`src/rtl/xorshift_stream_checker_pkg.sv`:
```
// Shared xorshift32 definitions (a=13, b=17, c=5) for the stream generator and checker.
// Holds the shift constants, the checker state encoding and the combinational step().
package xorshift_stream_checker_pkg;

  localparam int XS_A = 13;
  localparam int XS_B = 17;
  localparam int XS_C = 5;

  typedef logic [1:0] state_t;
  localparam state_t IDLE  = 2'd0;
  localparam state_t CHECK = 2'd1;
  localparam state_t DONE  = 2'd2;

  function automatic logic [31:0] step(input logic [31:0] x);
    logic [31:0] y;
    y = x ^ (x << XS_A);
    y = y ^ (y >> XS_B);
    y = y ^ (y << XS_C);
    return y;
  endfunction

endpackage

```
`src/rtl/xorshift32_step.sv`:
```
// One combinational xorshift32 step; a thin wrapper so the checker has a single step instance.
module xorshift32_step
  import xorshift_stream_checker_pkg::*;
(
  input  logic [31:0] x,
  output logic [31:0] y
);

  assign y = step(x);

endmodule

```
`config.mk`:
```
export PLATFORM = asap7
export DESIGN_NAME = xorshift32_step
export DESIGN_NICKNAME = d
export VERILOG_FILES = /design/src/rtl/xorshift_stream_checker_pkg.sv /design/src/rtl/xorshift32_step.sv
export SDC_FILE = /design/constraint.sdc
export NUM_CORES = 1
export LEC_CHECK = 0
export BUFFER_PORTS_ARGS = -buffer_cell BUFx3_ASAP7_75t_R
export CAP_MARGIN = 20
export CORE_MARGIN = 1
export CORE_UTILIZATION = 47
export CORNER = TC
export DETAILED_ROUTE_END_ITERATION = 8
export GPL_TIMING_DRIVEN = 0
export PLACE_DENSITY = 0.91
export SYNTH_ARGS = -nofsm -noshare
export SYNTH_HDL_FRONTEND = slang
export SYNTH_SLANG_ARGS = --single-unit
```
`constraint.sdc`:
```
# times in ps, capacitances in fF
create_clock -name vclk -period 305
set_clock_uncertainty 10 [all_clocks]
set_input_delay 30.5 -clock vclk [all_inputs]
set_output_delay 30.5 -clock vclk [all_outputs]
set_load 3 [all_outputs]
```
`asap7_excerpts/config.mk`:
```
# Excerpt of asap7/config.mk
# A value set with ?= is a default, which the design's own settings replace.
export DONT_USE_CELLS          = *x1p*_ASAP7* *xp*_ASAP7*
export DONT_USE_CELLS          += SDF* ICG*
export PLACE_DENSITY ?= 0.60
export MIN_ROUTING_LAYER       ?= M2
export MIN_CLK_ROUTING_LAYER   ?= M4
export MAX_ROUTING_LAYER       ?= M7
```
`asap7_excerpts/tech.lef`:
```
# Excerpt of asap7/lef/asap7_tech_1x_201209.lef
LAYER M1
  TYPE ROUTING ;
  DIRECTION VERTICAL ;
  PITCH 0.036 ;
  WIDTH 0.018 ;
END M1
LAYER M2
  TYPE ROUTING ;
  DIRECTION HORIZONTAL ;
  WIDTH 0.018 ;
  PITCH 0.045 0.036 ;
END M2
LAYER M3
  TYPE ROUTING ;
  DIRECTION VERTICAL ;
  PITCH 0.036 ;
  WIDTH 0.018 ;
END M3
LAYER M4
  TYPE ROUTING ;
  DIRECTION HORIZONTAL ;
  PITCH 0.048 ;
  WIDTH 0.024 ;
END M4
LAYER M5
  TYPE ROUTING ;
  DIRECTION VERTICAL ;
  PITCH 0.048 ;
  WIDTH 0.024 ;
END M5
LAYER M6
  TYPE ROUTING ;
  DIRECTION HORIZONTAL ;
  PITCH 0.064 ;
  WIDTH 0.032 ;
END M6
LAYER M7
  TYPE ROUTING ;
  DIRECTION VERTICAL ;
  PITCH 0.064 ;
  WIDTH 0.032 ;
  TYPE ROUTING ;
  DIRECTION VERTICAL ;
END M7
# Excerpt of asap7/lef/asap7sc7p5t_28_R_1x_220121a.lef
SITE asap7sc7p5t
  CLASS CORE ;
  SIZE 0.054 BY 0.270 ;
END asap7sc7p5t
```
`asap7_excerpts/setRC.tcl`:
```
# Excerpt of asap7/setRC.tcl
# kohm/um and fF/um, for estimates until the routed wires are extracted.
set_layer_rc -layer M2 -resistance 4.62311E-02 -capacitance 1.84542E-01
set_layer_rc -layer M3 -resistance 3.63251E-02 -capacitance 1.53955E-01
set_layer_rc -layer M4 -resistance 2.03083E-02 -capacitance 1.89434E-01
set_layer_rc -layer M5 -resistance 1.93005E-02 -capacitance 1.71593E-01
set_layer_rc -layer M6 -resistance 1.18619E-02 -capacitance 1.76146E-01
set_layer_rc -layer M7 -resistance 1.25311E-02 -capacitance 1.47030E-01
set_wire_rc -signal -resistance 3.23151E-02 -capacitance 1.73323E-01
set_wire_rc -clock -resistance 5.13971E-02 -capacitance 1.44549E-01
```
`asap7_excerpts/cells.lib`:
```
/* Excerpt of the cell library that the flow read, with its values unchanged. Cells: for some kinds
   of gate, the type with the most total area after synthesis (run 1). It also covers part of the
   worst setup path after synthesis (run 1). Some of that path's arcs have their delay table, with
   only the index points near the path's slews and loads. Where several tables fit an arc's edges,
   the slowest sets its delay; tables that set no delay on this path are left out. Further tables
   are examples, with their first few index points only. Everything else is left out. */
/* asap7/lib/NLDM/asap7sc7p5t_SIMPLE_RVT_TT_nldm_211120.lib.gz */
library (asap7sc7p5t_SIMPLE_RVT_TT_nldm_211120) {
  delay_model : table_lookup;
  capacitive_load_unit (1,ff);
  leakage_power_unit : "1pW";
  time_unit : "1ps";
  voltage_unit : "1V";
  nom_temperature : 25;
  nom_voltage : 0.7;
  operating_conditions (PVT_0P7V_25C) {
    process : 1;
    temperature : 25;
    voltage : 0.7;
  }
  lu_table_template (delay_template_7x7_x1) {
    variable_1 : input_net_transition;
    variable_2 : total_output_net_capacitance;
  }
  power_lut_template (power_template_7x7_x1) {
    variable_1 : input_transition_time;
    variable_2 : total_output_net_capacitance;
  }
  cell (XNOR2x2_ASAP7_75t_R) {
    area : 0.16038;
    leakage_power () {
      value : 236.537;
    }
    pin (Y) {
      direction : output;
      function : "(A * B) + (!A * !B)";
      timing () {
        related_pin : "A";
        timing_sense : negative_unate;
        timing_type : combinational;
        when : "!B";
        cell_rise (delay_template_7x7_x1) {
          index_1 ("5, 10");
          index_2 ("1.44, 2.88");
          values ( \
            "28.9337, 32.2517", \
            "30.276, 33.5852" \
          );
        }
      }
      timing () {
        related_pin : "B";
        timing_sense : negative_unate;
        timing_type : combinational;
        when : "!A";
        cell_fall (delay_template_7x7_x1) {
          index_1 ("10, 20");
          index_2 ("1.44, 2.88, 5.76");
          values ( \
            "35.6131, 39.2336, 45.1802", \
            "38.2382, 41.883, 47.8217" \
          );
        }
      }
      internal_power () {
        related_pin : "B";
        when : "!A";
        rise_power (power_template_7x7_x1) {
          index_1 ("5, 10");
          index_2 ("1.44, 2.88");
          values ( \
            "0.489691, 0.497529", \
            "0.485732, 0.493245" \
          );
        }
      }
    }
    pin (A) {
      direction : input;
      capacitance : 0.972655;
      rise_capacitance : 0.968393;
      fall_capacitance : 0.972655;
    }
    pin (B) {
      direction : input;
      capacitance : 0.940348;
      rise_capacitance : 0.940348;
      fall_capacitance : 0.83577;
    }
  }
  cell (XOR2x2_ASAP7_75t_R) {
    area : 0.16038;
    pin (Y) {
      direction : output;
      function : "(A * !B) + (!A * B)";
      timing () {
        related_pin : "B";
        timing_sense : negative_unate;
        timing_type : combinational;
        when : "A";
        cell_rise (delay_template_7x7_x1) {
          index_1 ("20, 40");
          index_2 ("2.88, 5.76, 11.52");
          values ( \
            "41.5295, 48.0387, 59.902", \
            "47.4716, 53.9766, 65.8144" \
          );
        }
      }
    }
    pin (A) {
      direction : input;
      capacitance : 0.920837;
      rise_capacitance : 0.839147;
      fall_capacitance : 0.920837;
    }
    pin (B) {
      direction : input;
      capacitance : 0.972031;
      rise_capacitance : 0.972031;
      fall_capacitance : 0.964337;
    }
  }
}
```
; Cells and area after synthesis (run 1), for the excerpt's cell types
[synth_cells_by_type]
columns = cell, n, area_um2
row1 = XNOR2x2, 41, 6.576
row2 = XOR2x2, 15, 2.406
row3 = types not in the excerpt (2), 8, 1.400
row4 = all cells, 64, 10.381

; Slew, load and delay along the worst setup path after synthesis (run 1)
; Ideal clock, no wire load.
[synth_launch]
kind = input to output
port_arrival_ps = 30.5
[synth_arcs]
columns = cell, arc, edges, input_slew_ps, load_fF, cell_delay_ps, t_out_ps
row1 = XNOR2x2, A->Y, fall->rise, 0.0, 2.72, 30.5, 61.0
row2 = XNOR2x2, B->Y, rise->fall, 17.9, 3.96, 43.6, 104.6
row3 = XOR2x2, B->Y, fall->rise, 20.4, 3.00, 41.9, 146.5
[synth_path_end]
arrival_time_ps = 146.5
required_ps = 264.5
path_slack_ps = 118.0

==> reports/metrics.cfg, run 1 <==
[sta]
final-max-slew-violation-count = 0
period_needed_ps = 218.2
final.period_utilization = 0.7155
finalSetupViolations = 0
setup_repair_after_global_routing_missed_its_margin = false
timing.final.ws_setup_ps = 86.76
timing_worst_slew_pin_value_ps = 38.08
setup_total_negative_slack_ps = 0
clock.fmax_mhz = 4582
hold_viol_final = 0
worst_slew_margin_rel = 0.8810

[place]
dp_hpwl_um = 253.9
postPlaceCellArea_um2 = 16.97
io_buffer_count = 64
gpl.final_weighted_congestion = 0.4787
place_worst_setup_slack_ps = 86.15

[status]
run_status = completed

[floorplanning]
num_io_pins = 64
die_w_um = 6.699
die_y_um = 6.699
row_count = 17
fp.dieArea_um2 = 44.88
start_util = 0.4870
area_inside_the_core_boundary_um2 = 21.32

[cells_and_area]
nFlopsAndLatches = 0
layout.area.seq_um2 = 0
final_layout_size_suffix_gt1_frac = 0.9375
utilization = 0.7962
total_number_of_nets_in_the_final_design = 162
fillerInstances = 110
area_growth_pct = 63.48
fin_area_um2 = 16.97
final.clkbuf_count = 0
insertedDiodeCount = 0
multi_input_area_um2 = 10.38

[logic_synthesis]
synth.yosys.seq_area_share = 0
synthMostInstantiatedCell = XNOR2x2
synth.largest_area_cell = XNOR2x2
synthTopCellsByArea = XNOR2x2 63%, XOR2x2 23%, XNOR2x1 10%
synthDominantCellAreaShare = 0.6334
postSynthNetCount = 96
synth_cell_types = 4
mappedNetlistArea_um2 = 10.38
synth-warning-count = 1
synthCells = 64
average_instance_area_after_synthesis_um2 = 0.1622
synth_commonest_cells = 41 x XNOR2x2, 15 x XOR2x2, 6 x XNOR2x1, 2 x XOR2x1

[critical_path]
worstSetupPathType = in -> out
worstSetupStartpointType = input port
critPathArrivalTime_ps = 178
critPathCaptureType = output pin
timing.critical_path.fanout_max = 3
critPathRequiredTime_ps = 265

[global_routing]
grt_use_total = 0.06954
grt_pass1_vias = 842
grt_start_max_net_pins = 4
grt_pass1_wl_um = 388
grt_overflow = 0

[worst_hold_path]
worst_hold_path_type = in -> out

[power]
clkPwrFrac = 0
pwr_density_nw_per_um2 = 9806
p_sw_mw = 0.07047
p_seq_frac = 0
max-vdd-ir-drop_uv = 3947
p_sw_frac = 0.4234
leakagePower_nw = 14.12
p_int_mw = 0.09594
power.share.combinational = 1.000

[detailed_routing]
routedWlPerCell_um = 1.593
dr.pass1.iters = 1
drc = 0
antenna_nets_post_route = 0
vias_per_std_cell = 4.926
drt_first_iter_violations = 0
vias_after_detailed_routing = 798
finalWirelength_um = 258

[cts]
cts_setup_buffers = 0
post_cts_hold_buffer_count = 0
post_cts.resized_instances = 0

[job]
max_cap_viol_count = 0

-- critical path: stages --
cell and delay (ps):
BUFx3 17, XNOR2x2 34, XNOR2x2 41, XOR2x2 34, BUFx3 20
-- cells in the final DEF (no fill, tap or decap) --
master	instances
XNOR2x2	41
BUFx3	64
XNOR2x1	6
XOR2x2	15
XOR2x1	2
-- path summary, 6_finish.rpt --
kind	slack (ps)	cells past startpoint	end	startpoint
max	87	5	y[13]	x[12]
min	107	3	y[0]	x[0]
-- stage by stage --
stage | hold WS [ps] | total power, mW | std cells
2_1_floorplan | 76.21 | 0.1033 | 64
3_3_place_gp | 106.8 | 0.1660 | 162
3_5_place_dp | 107.1 | 0.1682 | 162
4_1_cts | 107.1 | 0.1683 | 162
5_1_grt | 107.9 | 0.1719 | 162
6_report | 106.9 | 0.1664 | 162
-- power groups by stage --
stage | Combinational, mW | Sequential (mW) | Clock (mW)
final | 0.166 | 0 | 0
after global routing | 0.172 | 0 | 0
after CTS | 0.168 | 0 | 0
after detailed placement | 0.168 | 0 | 0
after global placement | 0.166 | 0 | 0
after floorplan | 0.103 | 0 | 0
-- cells by family (layout without fill, tap and decap cells) --
group                  count (synthesis)  count (layout)  synth area share
XOR/XNOR                              64              64             1.000
buffers and inverters                  0              64                 0
-- routing by layer --
metal	share of wire	track usage	wire (um)
M4	0.14	0.03401	36
M2	0.23	0.1062	60
M3	0.50	0.1624	128
M6	0	0	0
M7	0	0	0
M5	0.13	0.03483	33
-- area by class of cell --
class | count | share of cell area
timing repair buffer | 64 | 0.3299
tap | 34 | 0.05842
multi-input combinational | 64 | 0.6117
(Power assumes the default switching activity.)
==> run 2, diff against run 1 <==
Settings changed: ABC_AREA set to 1, CORE_UTILIZATION 47 to 40, PLACE_DENSITY 0.91 to 0.81.
Clock period 305 ps to 180 ps, I/O delays scaled along.
==> run 2 against run 1 <==
Effect of this change: the run now ends with negative setup slack unresolved; area after synthesis grew 7.0%; global-route usage shrank 0.34 points; design area grew 28%; via count grew 21%; setup slack lost 89 ps; sequential share of layout area is the same; cell count grew 25%; first-iteration DRC count grew 3; clock-buffer cell count is the same; flip-flop and latch count is the same; hold slack lost 19 ps; critical path depth is the same; critical path type unchanged; critical endpoint unchanged; largest power group unchanged.
==> reports/metrics.cfg, run 2 <==
[logic_synthesis]
synth_compound_area_frac = 0  ; unchanged
average_instance_area_after_synthesis_um2 = 0.1443  ; was 0.1622 um2
synth-warning-count = 1  ; unchanged
synthTopCellsByArea = XOR2x2 78%, XOR2x1 17%, INVx1 4.7%  ; was XNOR2x2 63%, XOR2x2 23%, XNOR2x1 10%
synthCells = 77  ; was 64
synth.yosys.seq_area_share = 0  ; unchanged
postSynthNetCount = 109  ; was 96
synth_simple_gate_area_share = 0  ; unchanged
mappedNetlistArea_um2 = 11.11  ; was 10.38 um2
synth.largest_area_cell = XOR2x2  ; was XNOR2x2
post_synth_fa_ha_maj_area_fraction = 0  ; unchanged
synth_cell_types = 3  ; was 4
synth_commonest_cells = 54 x XOR2x2, 12 x INVx1, 11 x XOR2x1  ; was 41 x XNOR2x2, 15 x XOR2x2, 6 x XNOR2x1, 2 x XOR2x1
dominant_combinational_cell_family_by_area_after_synthesis = XOR/XNOR gates  ; unchanged
synthDominantCellAreaShare = 0.7795  ; was 0.6334
post_synth_xor_area_fraction = 0.9528  ; was 1.000
synthMostInstantiatedCell = XOR2x2  ; was XNOR2x2

[power]
max-vdd-ir-drop_uv = 7292  ; was 3947 uV
pwr_density_nw_per_um2 = 15380  ; was 9806 nW/um2
leakagePower_nw = 20.22  ; was 14.12 nW

[cells_and_area]
commonest_non_fill_non_tap_cell_in_the_layout = BUFx3  ; unchanged
area_growth_pct = 96.06  ; was 63.48%
final_layout_size_suffix_gt1_frac = 0.8606  ; was 0.9375
nFlopsAndLatches = 0  ; unchanged
final.clkbuf_count = 0  ; unchanged
fin_area_um2 = 21.78  ; was 16.97 um2
fillerInstances = 105  ; was 110
layout.area.seq_um2 = 0  ; unchanged
leading_cell_types_in_the_layout_fill_and_taps_excluded = 63 x BUFx3, 54 x XOR2x2, 14 x BUFx6f  ; was 64 x BUFx3, 41 x XNOR2x2, 15 x XOR2x2
utilization = 0.8106  ; was 0.7962
insertedDiodeCount = 0  ; unchanged
total_number_of_nets_in_the_final_design = 199  ; was 162

[sta]
finalSetupViolations = 3  ; was 0
timing.final.ws_setup_ps = -1.855  ; was 86.76 ps
clock.fmax_mhz = 5499
hold-worst-slack_ps = 87.53  ; was 106.9 ps
timing_worst_slew_pin_value_ps = 26.03  ; was 38.08 ps
final.period_utilization = 1.010
period_needed_ps = 181.9
setup_repair_after_global_routing_missed_its_margin = true  ; was false
final-max-slew-violation-count = 0  ; unchanged
worst_slew_margin_rel = 0.9187  ; was 0.8810
hold_viol_final = 0  ; unchanged

[detailed_routing]
drc = 0  ; unchanged
antenna_nets_post_route = 0  ; unchanged
vias_after_detailed_routing = 967  ; was 798
vias_per_std_cell = 4.764  ; was 4.926
routedWlPerCell_um = 1.759  ; was 1.593 um
finalWirelength_um = 357  ; was 258 um
drt_first_iter_violations = 3  ; was 0
dr.pass1.iters = 2  ; was 1

[critical_path]
crit_path_start = x[12]  ; unchanged
worstSetupStartpointType = input port  ; unchanged
cp_num_buf_inv = 2  ; unchanged
critPathRequiredTime_ps = 152  ; was 265 ps
crit_path_max_incr_delay_ps = 40  ; was 41 ps
path_cells = BUFx3 > XOR2x2 > XOR2x2 > XOR2x1 > BUFx3  ; was BUFx3 > XNOR2x2 > XNOR2x2 > XOR2x2 > BUFx3
worstSetupPathType = in -> out  ; unchanged
setup.worst_path.end = y[13]  ; unchanged
critical-path-slowest-cell = XOR2x2  ; was XNOR2x2
timing.critical_path.fanout_max = 4  ; was 3
critPathCaptureType = output pin  ; unchanged
worstSetupPathDepth = 5  ; unchanged
critPathArrivalTime_ps = 154  ; was 178 ps
crit_family = XOR/XNOR gates  ; unchanged

[cts]
post_cts_hold_buffer_count = 0  ; unchanged

[floorplanning]
area_inside_the_core_boundary_um2 = 26.87  ; was 21.32 um2
start_util = 0.4135  ; was 0.4870
row_count = 19  ; was 17
die_w_um = 7.270  ; was 6.699 um
num_io_pins = 64  ; unchanged
fp.dieArea_um2 = 52.85  ; was 44.88 um2
die_y_um = 7.270  ; was 6.699 um

[status]
run_status = finished, violations left  ; was completed
failed_checks = negative setup slack

[place]
postPlaceCellArea_um2 = 17.82  ; was 16.97 um2
io_buffer_count = 64  ; unchanged
place_worst_setup_slack_ps = -5.092  ; was 86.15 ps
gpl.final_weighted_congestion = 0.4593  ; was 0.4787
dp_hpwl_um = 234.4  ; was 253.9 um

[global_routing]
grt_use_total = 0.06609  ; was 0.06954
grt_overflow = 0  ; unchanged
grt_pass1_vias = 988  ; was 842
grt_start_max_net_pins = 5  ; was 4
grt_pass1_wl_um = 452  ; was 388 um

[worst_hold_path]
worst_hold_path_type = in -> out  ; unchanged

[job]
max_cap_viol_count = 0  ; unchanged

run 2: cell types whose count changed after synthesis, sizes merged:
cell	change
XNOR2	-47
INV	+12
XOR2	+48
run 2: routing by layer:
layer | routed length (um) | global-route usage | up-vias
M1 | - | - | 379
M2 | 100 | 0.1322 | 482
M3 | 188 | 0.1455 | 80
M4 | 48 | 0.02437 | 26
M5 | 19 | 0.01744 | 0
M6 | 0 | 0 | 0
M7 | 0 | 0 | -
run 2: how the worst min path moves through the flow:
stage / from / to / slack [ps] / depth (start not counted)
2_1_floorplan: x[4] / y[4] / 55 / 1
3_3_place_gp: x[4] / y[4] / 88 / 3
3_5_place_dp: x[4] / y[4] / 88 / 3
4_1_cts: x[4] / y[4] / 86 / 3
5_1_grt: x[4] / y[4] / 88 / 3
6_report: x[4] / y[4] / 88 / 3
run 2: area by class of cell:
class              instances  area, um2  share of cell area
multi-input cells         65      10.59              0.4859
inverters                 12     0.5249             0.02410
well taps                 38      1.108             0.05087
repair buffers            88      9.564              0.4391
run 2: where the power goes:
group / internal (mW) / switching, mW / total [mW]
logic: 0.199 / 0.136 / 0.335
clock network: 0 / 0 / 0
registers: 0 / 0 / 0
total: 0.199 / 0.136 / 0.335
run 2: cells by family after synthesis:
| family | after synthesis |
|---|---|
| XOR/XNOR | 65 |
| buffers and inverters | 12 |
run 2: per-stage QoR:
| step | power, mW | TNS (ps) | std cells |
|---|---|---|---|
| after global routing | 0.3441 | -19.01 | 203 |
| final | 0.3350 | -3.246 | 203 |
| after floorplan | 0.1800 | 0 | 77 |
| after CTS | 0.3176 | 0 | 194 |
| after detailed placement | 0.2878 | -36.17 | 179 |
| after global placement | 0.2858 | -25.22 | 179 |
run 2: what timing repair did:
action | in CTS | in global routing
resized for setup | 21 | 23
cloned | 0 | 0
pin swaps | 29 | 32
setup buffers | 15 | 9
setup endpoints to repair | 15 | 15
==> run 3, diff against run 2 <==
Settings changed: PLACE_DENSITY 0.81 to not set, PLACE_DENSITY_LB_ADDON set to 0.05, TNS_END_PERCENT set to 1.
==> run 3 against run 2 <==
Effect of this change: the flow still finishes with violations (negative setup slack); design area down 4.3%; flip-flop and latch count is the same; combinational power shrank 4%; setup slack improved by 1.1 ps; highest routed layer unchanged.
==> reports/metrics.cfg, run 3 (synthesis gave the netlist of run 2 again) <==
[global_routing]
grt_start_max_net_pins = 5  ; unchanged
grt_pass1_wl_um = 363  ; was 452 um
grt_pass1_vias = 964  ; was 988
grt_use_total = 0.05226  ; was 0.06609
grt_overflow = 0  ; unchanged

[critical_path]
crit_path_max_incr_delay_ps = 35  ; was 40 ps
timing.critical_path.fanout_max = 2  ; was 4
critPathCaptureType = output pin  ; unchanged
cp_num_buf_inv = 2  ; unchanged
worstSetupStartpointType = input port  ; unchanged
most_frequent_cell_on_the_critical_path = XOR2x2
path_cells = BUFx3 > XOR2x2 > XOR2x2 > XOR2x2 > BUFx6f  ; was BUFx3 > XOR2x2 > XOR2x2 > XOR2x1 > BUFx3
crit_family = XOR/XNOR gates  ; unchanged
critPathArrivalTime_ps = 153  ; was 154 ps
worstSetupPathType = in -> out  ; unchanged
critPathRequiredTime_ps = 152  ; about the same
critical-path-slowest-cell = XOR2x2  ; unchanged

[detailed_routing]
vias_per_std_cell = 4.606  ; was 4.764
drt_first_iter_violations = 0  ; was 3
wirelength_m2_um = 76  ; was 100 um
dr.pass1.iters = 1  ; was 2
maxUsedRoutingLayer = M5  ; unchanged
finalWirelength_um = 251  ; was 357 um
antenna_nets_post_route = 0  ; unchanged
route.m4.wl_um = 33  ; was 48 um
routedWlPerCell_um = 1.268  ; was 1.759 um
vias_after_detailed_routing = 912  ; was 967
drc = 0  ; unchanged
detailroute.wirelength.m3_um = 115  ; was 188 um

[worst_hold_path]
min_path_cells = 3  ; unchanged
worst_hold_path_type = in -> out  ; unchanged
worst_hold_path.endpoint = y[4]  ; unchanged
min_from = x[4]  ; unchanged

[cells_and_area]
final_layout_size_suffix_gt1_frac = 0.8563  ; was 0.8606
total_number_of_nets_in_the_final_design = 194  ; was 199
utilization = 0.7759  ; was 0.8106
insertedDiodeCount = 0  ; unchanged
area_growth_pct = 87.66  ; was 96.06%
nFlopsAndLatches = 0  ; unchanged
fillerInstances = 144  ; was 105
commonest_non_fill_non_tap_cell_in_the_layout = BUFx3  ; unchanged
final.clkbuf_count = 0  ; unchanged
leading_cell_types_in_the_layout_fill_and_taps_excluded = 66 x BUFx3, 54 x XOR2x2, 12 x INVx1  ; was 63 x BUFx3, 54 x XOR2x2, 14 x BUFx6f
layout.cells.non_filler = 198  ; was 203
layout.area.seq_um2 = 0  ; unchanged

[sta]
setup_total_negative_slack_ps = -0.7714  ; was -3.246 ps
clock.fmax_mhz = 5532  ; was 5499 MHz
setup_repair_after_global_routing_missed_its_margin = true  ; unchanged
final.period_utilization = 1.004  ; was 1.010
timing_worst_slew_pin_value_ps = 33.11  ; was 26.03 ps
timing.final.ws_setup_ps = -0.7714  ; was -1.855 ps
final-max-slew-violation-count = 0  ; unchanged
worst_slew_margin_rel = 0.8965  ; was 0.9187
period_needed_ps = 180.8  ; was 181.9 ps
finalSetupViolations = 1  ; was 3
hold_viol_final = 0  ; unchanged

[floorplanning]
die_w_um = 7.270  ; unchanged
die_y_um = 7.270  ; unchanged
fp.dieArea_um2 = 52.85  ; unchanged
row_count = 19  ; unchanged
area_inside_the_core_boundary_um2 = 26.87  ; unchanged
start_util = 0.4135  ; unchanged
num_io_pins = 64  ; unchanged

[status]
failed_checks = negative setup slack  ; unchanged
run_status = finished, violations left  ; unchanged

[cts]
post_cts_hold_buffer_count = 0  ; unchanged

[power]
leakagePower_nw = 18.89  ; was 20.22 nW
pwr_density_nw_per_um2 = 15380  ; about the same
max-vdd-ir-drop_uv = 7068  ; was 7292 uV

[place]
dp_hpwl_um = 221.1  ; was 234.4 um
gpl.final_weighted_congestion = 0.4775  ; was 0.4593
place_inst = 179  ; unchanged
io_buffer_count = 64  ; unchanged

[job]
max_cap_viol_count = 0  ; unchanged

==> run 3: cell types whose count changed in the layout (fill, tap and decap cells not counted), sizes merged <==
cell / delta
BUF: -5
==> run 3: worst max path at each step <==
stage / from / endpoint / slack, ps / cells after the start
after floorplan: x[21] / y[9] / 30 / 3
final: x[16] / y[17] / -0.8 / 5
after detailed placement: x[14] / y[15] / -4 / 5
after global placement: x[13] / y[14] / -3 / 5
after CTS: x[16] / y[17] / -3 / 5
after global routing: x[7] / y[8] / -3 / 5
==> run 3: what timing repair did <==
item / CTS / global route
setup buffers: 3 / 16
endpoints found under the setup margin: 15 / 15
gates cloned: 0 / 0
hold endpoints to repair: 0 / 0
pin swaps: 21 / 28
gates resized for setup: 6 / 24
==> run 3: cell type report <==
type	instances	area, um2	share of cell area
inverter	12	0.5249	0.02517
multi-input combinational	65	10.59	0.5077
tap	38	1.108	0.05315
timing repair buffer	83	8.631	0.4140
==> run 3: worst min-delay path, stage by stage <==
cell,delay (ps)
BUFx3,14
XOR2x2,25
BUFx3,21
==> run 3: per-stage QoR <==
stage	hold slack, ps	setup slack, ps	area [um2]	power [mW]
floorplan	54.53	29.79	11.11	0.1800
global placement	87.12	-3.298	17.82	0.2855
detailed placement	87.46	-3.971	17.82	0.2873
CTS	87.40	-2.762	18.37	0.3004
global route	88.68	-3.318	20.85	0.3314
finish	86.84	-0.7714	20.85	0.3207
==> run 3: per-layer routing <==
metal	vias to the layer above	GRT usage
M2	437	0.09420
M4	34	0.02681
M3	72	0.1104
M6	0	0
M1	369	-
M5	0	0.02409
M7	-	0
==> run 3: power breakdown <==
| group | switching (mW) | total [mW] | leakage [nW] | internal (mW) |
|---|---|---|---|---|
| logic | 0.128 | 0.321 | 18.9 | 0.193 |
| clock network | 0 | 0 | 0 | 0 |
| registers | 0 | 0 | 0 | 0 |
| total | 0.128 | 0.321 | 18.9 | 0.193 |
